--- config.mk ---
export PLATFORM = asap7
export DESIGN_NAME = ptp_us_sync_multi
export DESIGN_NICKNAME = d
export VERILOG_FILES = /design/src/rtl/ptp_us_sync_multi.sv
export SDC_FILE = /design/constraint.sdc
export NUM_CORES = 1
export LEC_CHECK = 0
export ABC_CLOCK_PERIOD_IN_PS = 420
export BUFFER_PORTS_ARGS = -buffer_cell BUFx2_ASAP7_75t_R
export CORE_UTILIZATION = 40
export CORNER = TC
export CTS_BUF_LIST = BUFx16f_ASAP7_75t_R
export DETAILED_ROUTE_END_ITERATION = 10
export HOLD_SLACK_MARGIN = 5.0
export MAX_ROUTING_LAYER = M5
export PLACE_DENSITY_LB_ADDON = 0.05
export SLEW_MARGIN = 20
export SYNTH_ARGS = -nofsm -noshare
export SYNTH_HDL_FRONTEND = slang
export SYNTH_SLANG_ARGS = --single-unit
--- constraint.sdc ---
# times in ps, capacitances in fF
create_clock -name clock -period 420 [get_ports clock]
set_clock_uncertainty 15 [all_clocks]
set_input_delay 42 -clock clock [delete_from_list [all_inputs] [get_ports clock]]
set_output_delay 42 -clock clock [all_outputs]
set_load 5 [all_outputs]
--- src/rtl/ptp_us_sync_multi.sv ---
// Ultrasonic TX burst and multi-channel RX timestamp capture on an Avalon-MM slave; 1-cycle read latency, never stalls.
// Optional feature: define PTP_US_OFFSET_EN to enable the one-shot signed TIME correction through OFFSET (0x20).
module ptp_us_sync_multi #(
  parameter int CHANNELS    = 4,
  parameter int TS_WIDTH    = 32,
  parameter int HALF_PERIOD = 1250,
  parameter int BURST_LEN   = 8,
  parameter int TIMEOUT     = 2500000
) (
  input  logic                clock,
  input  logic                reset,
  input  logic [15:0]         avalon_slave_address,
  input  logic                avalon_slave_write,
  input  logic [31:0]         avalon_slave_writedata,
  input  logic                avalon_slave_read,
  output logic [31:0]         avalon_slave_readdata,
  output logic                avalon_slave_waitrequest,
  output logic                piezo_interface_out,
  input  logic [CHANNELS-1:0] piezo_interface_in
);
  localparam int HP_W = $clog2(HALF_PERIOD + 1);
  localparam int HC_W = $clog2(2 * BURST_LEN + 1);
  localparam int TO_W = $clog2(TIMEOUT + 1);

  typedef enum logic [1:0] {IDLE, TX, LISTEN, DONE} state_t;

  state_t              state;
  logic [TS_WIDTH-1:0] time_cnt;
  logic [TS_WIDTH-1:0] tx_ts;
  logic [TS_WIDTH-1:0] rx_ts [CHANNELS];
  logic [CHANNELS-1:0] flags;
  logic [CHANNELS-1:0] sync1, sync2, sync3;
  logic [CHANNELS-1:0] edges;
  logic [CHANNELS-1:0] new_flags;
  logic                timeout_flag;
  logic [HP_W-1:0]     hp_cnt;
  logic [HC_W-1:0]     half_cnt;
  logic [TO_W-1:0]     lst_cnt;
  logic                ctrl_wr;
  logic                start;
  logic                abort;
  logic [31:0]         rd_mux;
  logic                unused_bits;

  assign avalon_slave_waitrequest = 1'b0;
  assign unused_bits = ^avalon_slave_writedata[31:2];

  assign ctrl_wr = avalon_slave_write && (avalon_slave_address == 16'd0);
  assign abort   = ctrl_wr && avalon_slave_writedata[1];
  assign start   = ctrl_wr && avalon_slave_writedata[0] && !avalon_slave_writedata[1];

  assign edges     = sync2 & ~sync3;
  assign new_flags = flags | (edges & {CHANNELS{state == LISTEN}});

`ifdef PTP_US_OFFSET_EN
  logic [31:0] offset_reg;
  logic        offset_wr;

  assign offset_wr = avalon_slave_write && (avalon_slave_address == 16'h0020);

  // Captures and TX latch in the correction cycle see the pre-correction time_cnt.
  always_ff @(posedge clock) begin
    if (reset) begin
      time_cnt   <= '0;
      offset_reg <= '0;
    end else if (offset_wr) begin
      time_cnt   <= time_cnt + TS_WIDTH'(1) + avalon_slave_writedata[TS_WIDTH-1:0];
      offset_reg <= avalon_slave_writedata;
    end else begin
      time_cnt <= time_cnt + TS_WIDTH'(1);
    end
  end
`else
  always_ff @(posedge clock) begin
    if (reset) time_cnt <= '0;
    else       time_cnt <= time_cnt + TS_WIDTH'(1);
  end
`endif

  always_ff @(posedge clock) begin
    if (reset) begin
      sync1 <= '0;
      sync2 <= '0;
      sync3 <= '0;
    end else begin
      sync1 <= piezo_interface_in;
      sync2 <= sync1;
      sync3 <= sync2;
    end
  end

  always_ff @(posedge clock) begin
    if (reset) begin
      state               <= IDLE;
      piezo_interface_out <= 1'b0;
      tx_ts               <= '0;
      flags               <= '0;
      timeout_flag        <= 1'b0;
      hp_cnt              <= '0;
      half_cnt            <= '0;
      lst_cnt             <= '0;
      for (int c = 0; c < CHANNELS; c++) rx_ts[c] <= '0;
    end else if (abort) begin
      state               <= IDLE;
      piezo_interface_out <= 1'b0;
    end else begin
      case (state)
        IDLE: begin
          if (start) begin
            state               <= TX;
            piezo_interface_out <= 1'b1;
            tx_ts               <= time_cnt;
            flags               <= '0;
            timeout_flag        <= 1'b0;
            hp_cnt              <= '0;
            half_cnt            <= '0;
            for (int c = 0; c < CHANNELS; c++) rx_ts[c] <= '0;
          end
        end
        TX: begin
          if (hp_cnt == HP_W'(HALF_PERIOD - 1)) begin
            hp_cnt <= '0;
            if (half_cnt == HC_W'(2 * BURST_LEN - 1)) begin
              state               <= LISTEN;
              piezo_interface_out <= 1'b0;
              lst_cnt             <= '0;
            end else begin
              half_cnt            <= half_cnt + HC_W'(1);
              piezo_interface_out <= ~piezo_interface_out;
            end
          end else begin
            hp_cnt <= hp_cnt + HP_W'(1);
          end
        end
        LISTEN: begin
          for (int c = 0; c < CHANNELS; c++) begin
            if (edges[c] && !flags[c]) rx_ts[c] <= time_cnt;
          end
          flags <= new_flags;
          // Completing the last channel on the final window cycle is not a timeout.
          if (&new_flags) begin
            state <= DONE;
          end else if (lst_cnt == TO_W'(TIMEOUT - 1)) begin
            state        <= DONE;
            timeout_flag <= 1'b1;
          end else begin
            lst_cnt <= lst_cnt + TO_W'(1);
          end
        end
        DONE:    state <= IDLE;
        default: state <= IDLE;
      endcase
    end
  end

  always_comb begin
    rd_mux = '0;
    case (avalon_slave_address)
      16'd1: begin
        rd_mux[0]             = (state != IDLE);
        rd_mux[1]             = timeout_flag;
        rd_mux[2 +: CHANNELS] = flags;
      end
      16'd2: rd_mux[TS_WIDTH-1:0] = time_cnt;
      16'd3: rd_mux[TS_WIDTH-1:0] = tx_ts;
`ifdef PTP_US_OFFSET_EN
      16'h0020: rd_mux = offset_reg;
`endif
      default: begin
        for (int c = 0; c < CHANNELS; c++) begin
          if (avalon_slave_address == 16'(4 + c)) rd_mux[TS_WIDTH-1:0] = rx_ts[c];
        end
      end
    endcase
  end

  always_ff @(posedge clock) begin
    if (reset)                  avalon_slave_readdata <= '0;
    else if (avalon_slave_read) avalon_slave_readdata <= rd_mux;
  end
endmodule

==> flow_summary.yaml, run 1 <==
layout:
  multi_input_area_um2: 86.40
  antenna_cells: 0
  register_area_um2: 82.23
  fin_area_um2: 199.2
  areaGrowthSynthToFinish_pct: 8.470
  fill_cells: 2236
  layout.nets: 1425
  drive_above_1_share_pct: 32.75
synth:
  synth-main-ff-cell: "DFFHQNx1"
  ys_ff_latch: 282
  synthCells: 1325
  yosys_warnings: 1
  ys_async_sr_fraction_pct: 0
  syn_nets: 1381
  synth_seq_area_share_pct: 44.77
  syn_area_um2: 183.7
  synth_cell_types: 34
  synth_area_per_cell_um2: 0.1386
sta:
  hold_viol_final: 0
  worst_pin_slew_ps: 153.0
  maxSlewViolCount: 0
  max_freq_mhz: 2517
  post-route-period-util_pct: 94.59
  rsz0062_at_grt: "false"
  layout_min_cycle_time_ps: 397.3
  slew_headroom_pct: 52.17
  setup_viol: 0
  setup_tns_ps: 0
critical_path:
  cpPeakStageDelay_ps: 63
  crit_required_ps: 470
  critical_path.startpoint_type: "flop"
  crit_arrival_ps: 447
  path_class: "reg2reg"
  critPathSlowestCell: "OR5x1"
  cp_max_fo: 6
  r2r_cells: 8
  crit_chain: "OR5x1 -> OR5x1 -> OR4x1 -> OA211x2 -> NAND2x1 -> BUFx3 -> OAI21x1 -> OA211x2"
  worstSetupEndpointType: "flop"
pwr:
  ir_drop_uv: 3176
  fin_total_pwr_mw: 1.487
  leakage_nw: 191.6
  power.density_mw_per_mm2: 7465
detailed_routing:
  avgViaCountPerCell: 8.003
  drt_pre_antenna_iters: 4
  drt_iter0_drc: 320
  routed_wl_um: 4174
  wl_per_cell_um: 2.714
  drc_errors: 0
  vias: 12310
  ant_nets: 0
placed_design:
  io_buffers: 58
  gp_congestion: 0.6311
  place_area_um2: 191.9
  dp_hpwl_um: 2605
clock_tree:
  clock_latency_ps: 73
  ctsLongestPathBuffers: 3
  cts_sinks: 282
  cts_tree: "built"
  numCtsBuffers: 17
  cts-htree-levels: 1
  cts_root_buffer: "BUFx16f"
  cts_resized: 0
  clk_pin_slew_worst_paths_ps: 16
die:
  initial_utilization_pct: 40.27
  die_area_um2: 548.9
  num_rows: 79
  die_y_um: 23.43
  core_region_area_um2: 456.1
  die_w_um: 23.43
  ioPinCount: 90
global_route:
  grt_pass1_vias: 11160
  grt_util_all_layers_pct: 11.59
  grt_max_degree: 102
  gr-total-overflow: 0
  grt_pass1_wl_um: 6312
worst_hold_path:
  hp-class: "in2reg"
  hold_depth: 4
run:
  drv_cap: 0
run_status:
  outcome: "finished clean"
cells by family after synthesis:
logic type      Yosys count  synth area share (%)
xor+xnor                 27                 2.358
flops                   282                 44.77
simple gates            366                 18.35
compound gates          398                 26.32
buf+inv                 251                 8.176
other cells               1               0.02381
cell type report:
class                      count  share of cell area (%)
inverter                     122                   2.686
tie                            1                 0.02195
multi-input combinational    791                   43.37
clock buffer                  18                   2.898
tap                          158                   2.312
sequential                   282                   41.27
clock inverter                12                  0.3659
timing repair buffer         154                   7.076
worst paths after layout:
kind | startpoint | to | slack, ps
hold reg to reg | sync1[2] | sync2[2] | 32
setup / recovery | lst_cnt[4] | lst_cnt[10] | 23
hold / removal | piezo_interface_in[3] | sync1[3] | 8
setup reg to reg | lst_cnt[4] | lst_cnt[10] | 23
layer usage:
| layer | vias to the layer above | wire, µm | global-route usage (%) |
|---|---|---|---|
| M7 | - | 0 | - |
| M6 | 0 | 0 | - |
| M5 | 0 | 77 | 1.421 |
| M4 | 78 | 183 | 1.132 |
| M3 | 414 | 2088 | 18.69 |
| M2 | 7054 | 1825 | 21.80 |
| M1 | 4763 | - | - |
state kept, by name, summed over array words and instances, names as in the netlist:
| signal | flops |
|---|---|
| avalon_slave_readdata | 32 |
| timeout_flag | 1 |
| lst_cnt | 22 |
| half_cnt | 5 |
| flags | 4 |
| sync1 | 4 |
| hp_cnt | 11 |
| rx_ts | 128 |
| time_cnt | 32 |
| tx_ts | 32 |
| state | 2 |
| sync3 | 4 |
| sync2 | 4 |
| piezo_interface_out | 1 |
report_power, final:
group | switching (mW) | internal (mW) | total, mW
registers | 0.00390 | 0.804 | 0.808
logic | 0.0508 | 0.0357 | 0.0866
clock network | 0.289 | 0.304 | 0.592
stage by stage:
step	utilization, %	instances	setup WS, ps	hold WS (ps)
final	43.68	1538	22.71	7.834
after global routing	43.68	1538	13.38	5.852
after CTS	43.68	1538	22.19	5.106
after detailed placement	42.08	1497	6.814	34.17
after global placement	42.08	1497	6.894	34.46
after floorplan	-	1325	-5.376	33.05
Yosys cell counts, types with 12 or more instances:
cell type,n,share of area [%]
AND4x1,12,0.67
AO21x1,25,1.2
AND2x2,44,2.1
AND3x1,37,1.8
XNOR2x2,13,1.1
OR4x1,28,1.6
OA222x2,30,2.9
NAND2x1,61,2.9
INVx1,122,2.9
BUFx2,122,4.8
OAI22x1,32,2.5
NOR2x1,19,0.90
OA21x2,43,2.4
DFFHQNx1,282,45
XOR2x2,14,1.2
OAI21x1,139,8.8
OR3x1,126,6.0
OA211x2,103,6.5
OR2x2,14,0.67
worst max-delay path: cells and delay by family, from the launching register on:
kind            cells  cell delay, ps
buf+inv             1              33
flops               1              61
simple gates        4             188
compound gates      3              91
layout by cell type (no fill, tap or decap), types with 18 or more instances in the layout:
| master | n |
|---|---|
| INVx1 | 126 |
| BUFx2 | 69 |
| AND2x2 | 44 |
| NOR2x1 | 19 |
| OAI22x1 | 32 |
| DFFHQNx1 | 282 |
| NAND2x1 | 61 |
| AO21x1 | 24 |
| BUFx3 | 57 |
| OA222x2 | 30 |
| OR4x1 | 28 |
| OA21x2 | 43 |
| AND3x1 | 37 |
| BUFx6f | 28 |
| OAI21x1 | 139 |
| OA211x2 | 103 |
| OR3x1 | 126 |
| BUFx16f | 18 |
repair_timing:
action                    4_1_cts  5_1_grt
hold buffers                   11        0
setup buffers                   0        0
hold endpoints to repair        5        0
No activity file was read; power rests on OpenSTA's default activity.
==> run 2, diff against run 1 <==
CORE_UTILIZATION = 50   (was 40)
==> flow_summary.yaml, run 2 (synthesis results as in run 1) <==
clock_tree:
  cts_sinks: 282
  cts_root_buffer: "BUFx16f"
  cts-htree-levels: 1
  numCtsBuffers: 17
  clk_pin_slew_worst_paths_ps: 22
  clock_latency_ps: 74
  cts_tree: "built"
  ctsLongestPathBuffers: 3
  cts_resized: 0
layout:
  largest_reg_flops: 128
  final_cells: 1517
  antenna_cells: 0
  layout.nets: 1424
  top_register: "rx_ts"
  layout_common_cells: "DFFHQNx1, OAI21x1, OR3x1"
  final_common_cell: "DFFHQNx1"
  drive_above_1_share_pct: 32.82
  final_util_pct: 55.05
  fin_area_um2: 198.9
  areaGrowthSynthToFinish_pct: 8.279
die:
  core_region_area_um2: 361.3
  die_y_um: 21.17
  initial_utilization_pct: 50.84
  die_w_um: 21.17
  num_rows: 70
  die_area_um2: 448.0
  ioPinCount: 90
sta:
  worst_pin_slew_ps: 181.6
  setup_tns_ps: 0
  slew_headroom_pct: 43.24
  setup_viol: 0
  maxSlewViolCount: 0
  max_freq_mhz: 2450
  rsz0062_at_grt: "false"
  layout_min_cycle_time_ps: 408.2
  post-route-period-util_pct: 97.19
  fin_ws_ps: 11.79
  hold_viol_final: 0
  fin_hold_ws_ps: 13.27
critical_path:
  r2r_start: "time_cnt[3]"
  crit_required_ps: 464
  reg2reg_slack_ps: 12
  cp_max_fo: 8
  critical_path.startpoint_type: "flop"
  worstSetupEndpointType: "flop"
  crit_arrival_ps: 453
  path_class: "reg2reg"
  worstReg2RegEnd: "time_cnt[18]"
  r2r_cells: 8
pwr:
  fin_total_pwr_mw: 1.525
  leakage_nw: 190.5
  ir_drop_uv: 3357
  power.density_mw_per_mm2: 7669
global_route:
  grt_max_degree: 102
  grt_pass1_vias: 10870
  gr-total-overflow: 0
  grt_util_all_layers_pct: 12.97
  grt_pass1_wl_um: 5884
worst_hold_path:
  hp-start: "reset"
  hp-class: "in2reg"
  whs_endpoint: "timeout_flag"
  hold_depth: 3
run_status:
  outcome: "finished clean"
placed_design:
  io_buffers: 58
  pre_cts_slack_ps: 2.103
  gp_congestion: 0.5953
  placed_cells_incl_taps: 1475
  place_area_um2: 190.5
  dp_hpwl_um: 2355
detailed_routing:
  drt_iter0_drc: 353
  routed_wl_um: 3802
  vias: 12300
  drc_errors: 0
  drt_pre_antenna_iters: 4
  ant_nets: 0
  wl_m2_um: 1624
  wl_per_cell_um: 2.506
  wl_m3_um: 1821
  avgViaCountPerCell: 8.108
  wl_m4_um: 287
run:
  drv_cap: 0
run 2: cell types whose count changed in the layout (fill, tap and decap cells not counted), sizes merged:
cell / before / now
CKINVDC: 0 / 1
BUF: 172 / 173
INV: 134 / 129
run 2: where the power goes:
part           internal, mW  switching, mW
logic                0.0359         0.0505
registers             0.803        0.00372
clock network         0.337          0.295
run 2: how the worst max path moves through the flow:
| stage | from | to |
|---|---|---|
| after floorplan | time_cnt[2] | time_cnt[31] |
| after global placement | time_cnt[6] | time_cnt[18] |
| after detailed placement | time_cnt[6] | time_cnt[18] |
| after CTS | time_cnt[6] | time_cnt[18] |
| after global routing | time_cnt[6] | time_cnt[18] |
| final | time_cnt[3] | time_cnt[18] |
run 2: area by class of cell:
cell class / count / area, µm²
tie: 1 / 0.04374
sequential: 282 / 82.23
inverter: 122 / 5.351
fill: 1803 / 162.4
tap: 140 / 4.082
timing repair buffer: 153 / 13.47
clock buffer: 20 / 6.415
clock inverter: 8 / 0.8894
multi-input combinational: 791 / 86.40
run 2: timing repair:
item	4_1_cts	5_1_grt
hold endpoints to repair	4	0
setup buffers	0	2
setup endpoints to repair	0	2
hold buffers	12	0
run 2: per-layer routing:
layer	up-vias	GRT usage (%)	share of wire, %
M2	6887	25.47	43
M5	0	1.460	1.8
M4	68	1.463	7.5
M7	-	-	0
M3	586	19.97	48
M6	0	-	0
M1	4759	-	-
run 2: worst max-delay path, cell delays in order, from the launching register on:
cell	delay [ps]
DFFHQNx1	56
OR4x1	44
OR5x1	60
OR5x1	65
BUFx3	38
OR3x1	33
OR2x2	29
XOR2x2	33
AND2x2	19
==> run 3, diff against run 2 <==
BUFFER_PORTS_ARGS = default   (was -buffer_cell BUFx2_ASAP7_75t_R)
DONT_BUFFER_PORTS = 1   (was default)
==> flow_summary.yaml, run 3 (synthesis results as in run 1) <==
detailed_routing:
  vias: 12020
  drt_iter0_drc: 299
  ant_nets: 0
  routed_wl_um: 3861
  avgViaCountPerCell: 8.290
  wl_per_cell_um: 2.663
  drt_pre_antenna_iters: 4
  drc_errors: 0
pwr:
  power_frac_clock_pct: 39.4
  power_frac_comb_pct: 5.1
  power.switching_uw: 336.3
  swShare_pct: 23.06
  ir_drop_uv: 2818
  seqPwrFrac_pct: 55.4
  leakage_nw: 182.7
  power.density_mw_per_mm2: 7561
  fin_total_pwr_mw: 1.458
  intPower_mw: 1.122
global_route:
  grt_pass1_wl_um: 5973
  grt_util_all_layers_pct: 13.29
  grt_pass1_vias: 11010
  grt_max_degree: 102
  gr-total-overflow: 0
sta:
  worst_pin_slew_ps: 157.1
  post-route-period-util_pct: 96.51
  maxSlewViolCount: 0
  layout_min_cycle_time_ps: 405.3
  hold_viol_final: 0
  slew_headroom_pct: 50.92
  setup_viol: 0
  max_freq_mhz: 2467
  rsz0062_at_grt: "false"
layout:
  layout.nets: 1356
  final_util_pct: 53.39
  drive_above_1_share_pct: 29.31
  layout_common_cells: "DFFHQNx1, OAI21x1, OR3x1"
  antenna_cells: 0
  top_register: "rx_ts"
  fill_cells: 1803
  fin_area_um2: 192.9
  areaGrowthSynthToFinish_pct: 5.009
  final_common_cell: "DFFHQNx1"
  largest_reg_flops: 128
die:
  die_w_um: 21.17
  num_rows: 70
  core_region_area_um2: 361.3
  die_area_um2: 448.0
  die_y_um: 21.17
  initial_utilization_pct: 50.84
  ioPinCount: 90
clock_tree:
  numCtsBuffers: 17
  clk_pin_slew_worst_paths_ps: 16
  cts-htree-levels: 1
  cts_root_buffer: "BUFx16f"
  cts_tree: "built"
  ctsLongestPathBuffers: 3
  clock_latency_ps: 72
  post-cts-setup-buffer-count: 0
  cts_resized: 0
  cts_sinks: 282
placed_design:
  dp_hpwl_um: 2259
  io_buffers: 0
  gp_congestion: 0.5873
  place_area_um2: 185.4
critical_path:
  cpPeakStageDelay_ps: 60
  crit_path_frequent_cell: "OR5x1"
  cp_max_fo: 8
  worstSetupEndpointType: "flop"
  crit_required_ps: 462
  critical_path.startpoint_type: "flop"
  crit_arrival_ps: 448
  path_class: "reg2reg"
  crit_family: "simple AND/OR/NAND/NOR gates"
  critPathSlowestCell: "OR5x1"
  reg2reg_slack_ps: 15
  crit_buf_inv: 1
  crit_chain: "OR4x1 -> OR5x1 -> OR5x1 -> BUFx3 -> OR3x1 -> OR2x2 -> XOR2x2 -> AND2x2"
run:
  drv_cap: 0
worst_hold_path:
  hp-class: "in2reg"
run_status:
  outcome: "finished clean"
-- run 3: worst paths after layout --
kind / start / end / cells past startpoint
worst max-delay path: time_cnt[6] / time_cnt[18] / 8
worst min-delay path: piezo_interface_in[1] / sync1[1] / 4
worst max register to register: time_cnt[6] / time_cnt[18] / 8
worst min register to register: sync1[2] / sync2[2] / 1
-- run 3: worst register-to-register path, stage by stage (launching register included) --
cell and delay [ps]:
DFFHQNx1 54, OR4x1 51, OR5x1 55, OR5x1 61, BUFx3 38, OR3x1 37, OR2x2 30, XOR2x2 34
AND2x2 19
-- run 3: area by class of cell --
class	instances	area (µm²)	area share, %
well taps	140	4.082	2.117
multi-input cells	791	86.40	44.80
tie cells	1	0.04374	0.02268
clock inverters	12	0.7873	0.4082
flip-flops and latches	282	82.23	42.63
clock buffers	17	5.453	2.827
repair buffers	85	8.529	4.422
inverters	122	5.351	2.774
-- run 3: power groups by stage --
stage	Combinational [mW]	Clock [mW]	Sequential [mW]
after floorplan	0.0682	0	0.834
after global placement	0.0692	0	0.835
after detailed placement	0.0693	0	0.835
after CTS	0.0752	0.581	0.810
after global routing	0.0785	0.605	0.807
final	0.0748	0.575	0.808
-- run 3: per-stage QoR --
| step | TNS (ps) | cells | setup WS [ps] | hold WS (ps) |
|---|---|---|---|---|
| 2_1_floorplan | -7.341 | 1325 | -5.376 | 33.05 |
| 3_3_place_gp | 0 | 1404 | 15.95 | 28.02 |
| 3_5_place_dp | 0 | 1404 | 13.81 | 27.46 |
| 4_1_cts | 0 | 1450 | 17.86 | 5.625 |
| 5_1_grt | 0 | 1450 | 7.675 | 6.091 |
| 6_report | 0 | 1450 | 14.67 | 9.425 |
-- run 3: layer usage --
layer,wire length [µm],GRT usage (%),up-vias
M7,0,-,-
M6,0,-,0
M5,68,1.299,0
M4,268,1.635,72
M3,1852,20.60,521
M2,1671,25.98,6804
M1,-,-,4624
-- run 3: timing repair --
item / 4_1_cts / 5_1_grt
hold endpoints to repair: 61 / 0
endpoints found under the setup margin: 0 / 0
hold buffers: 17 / 0
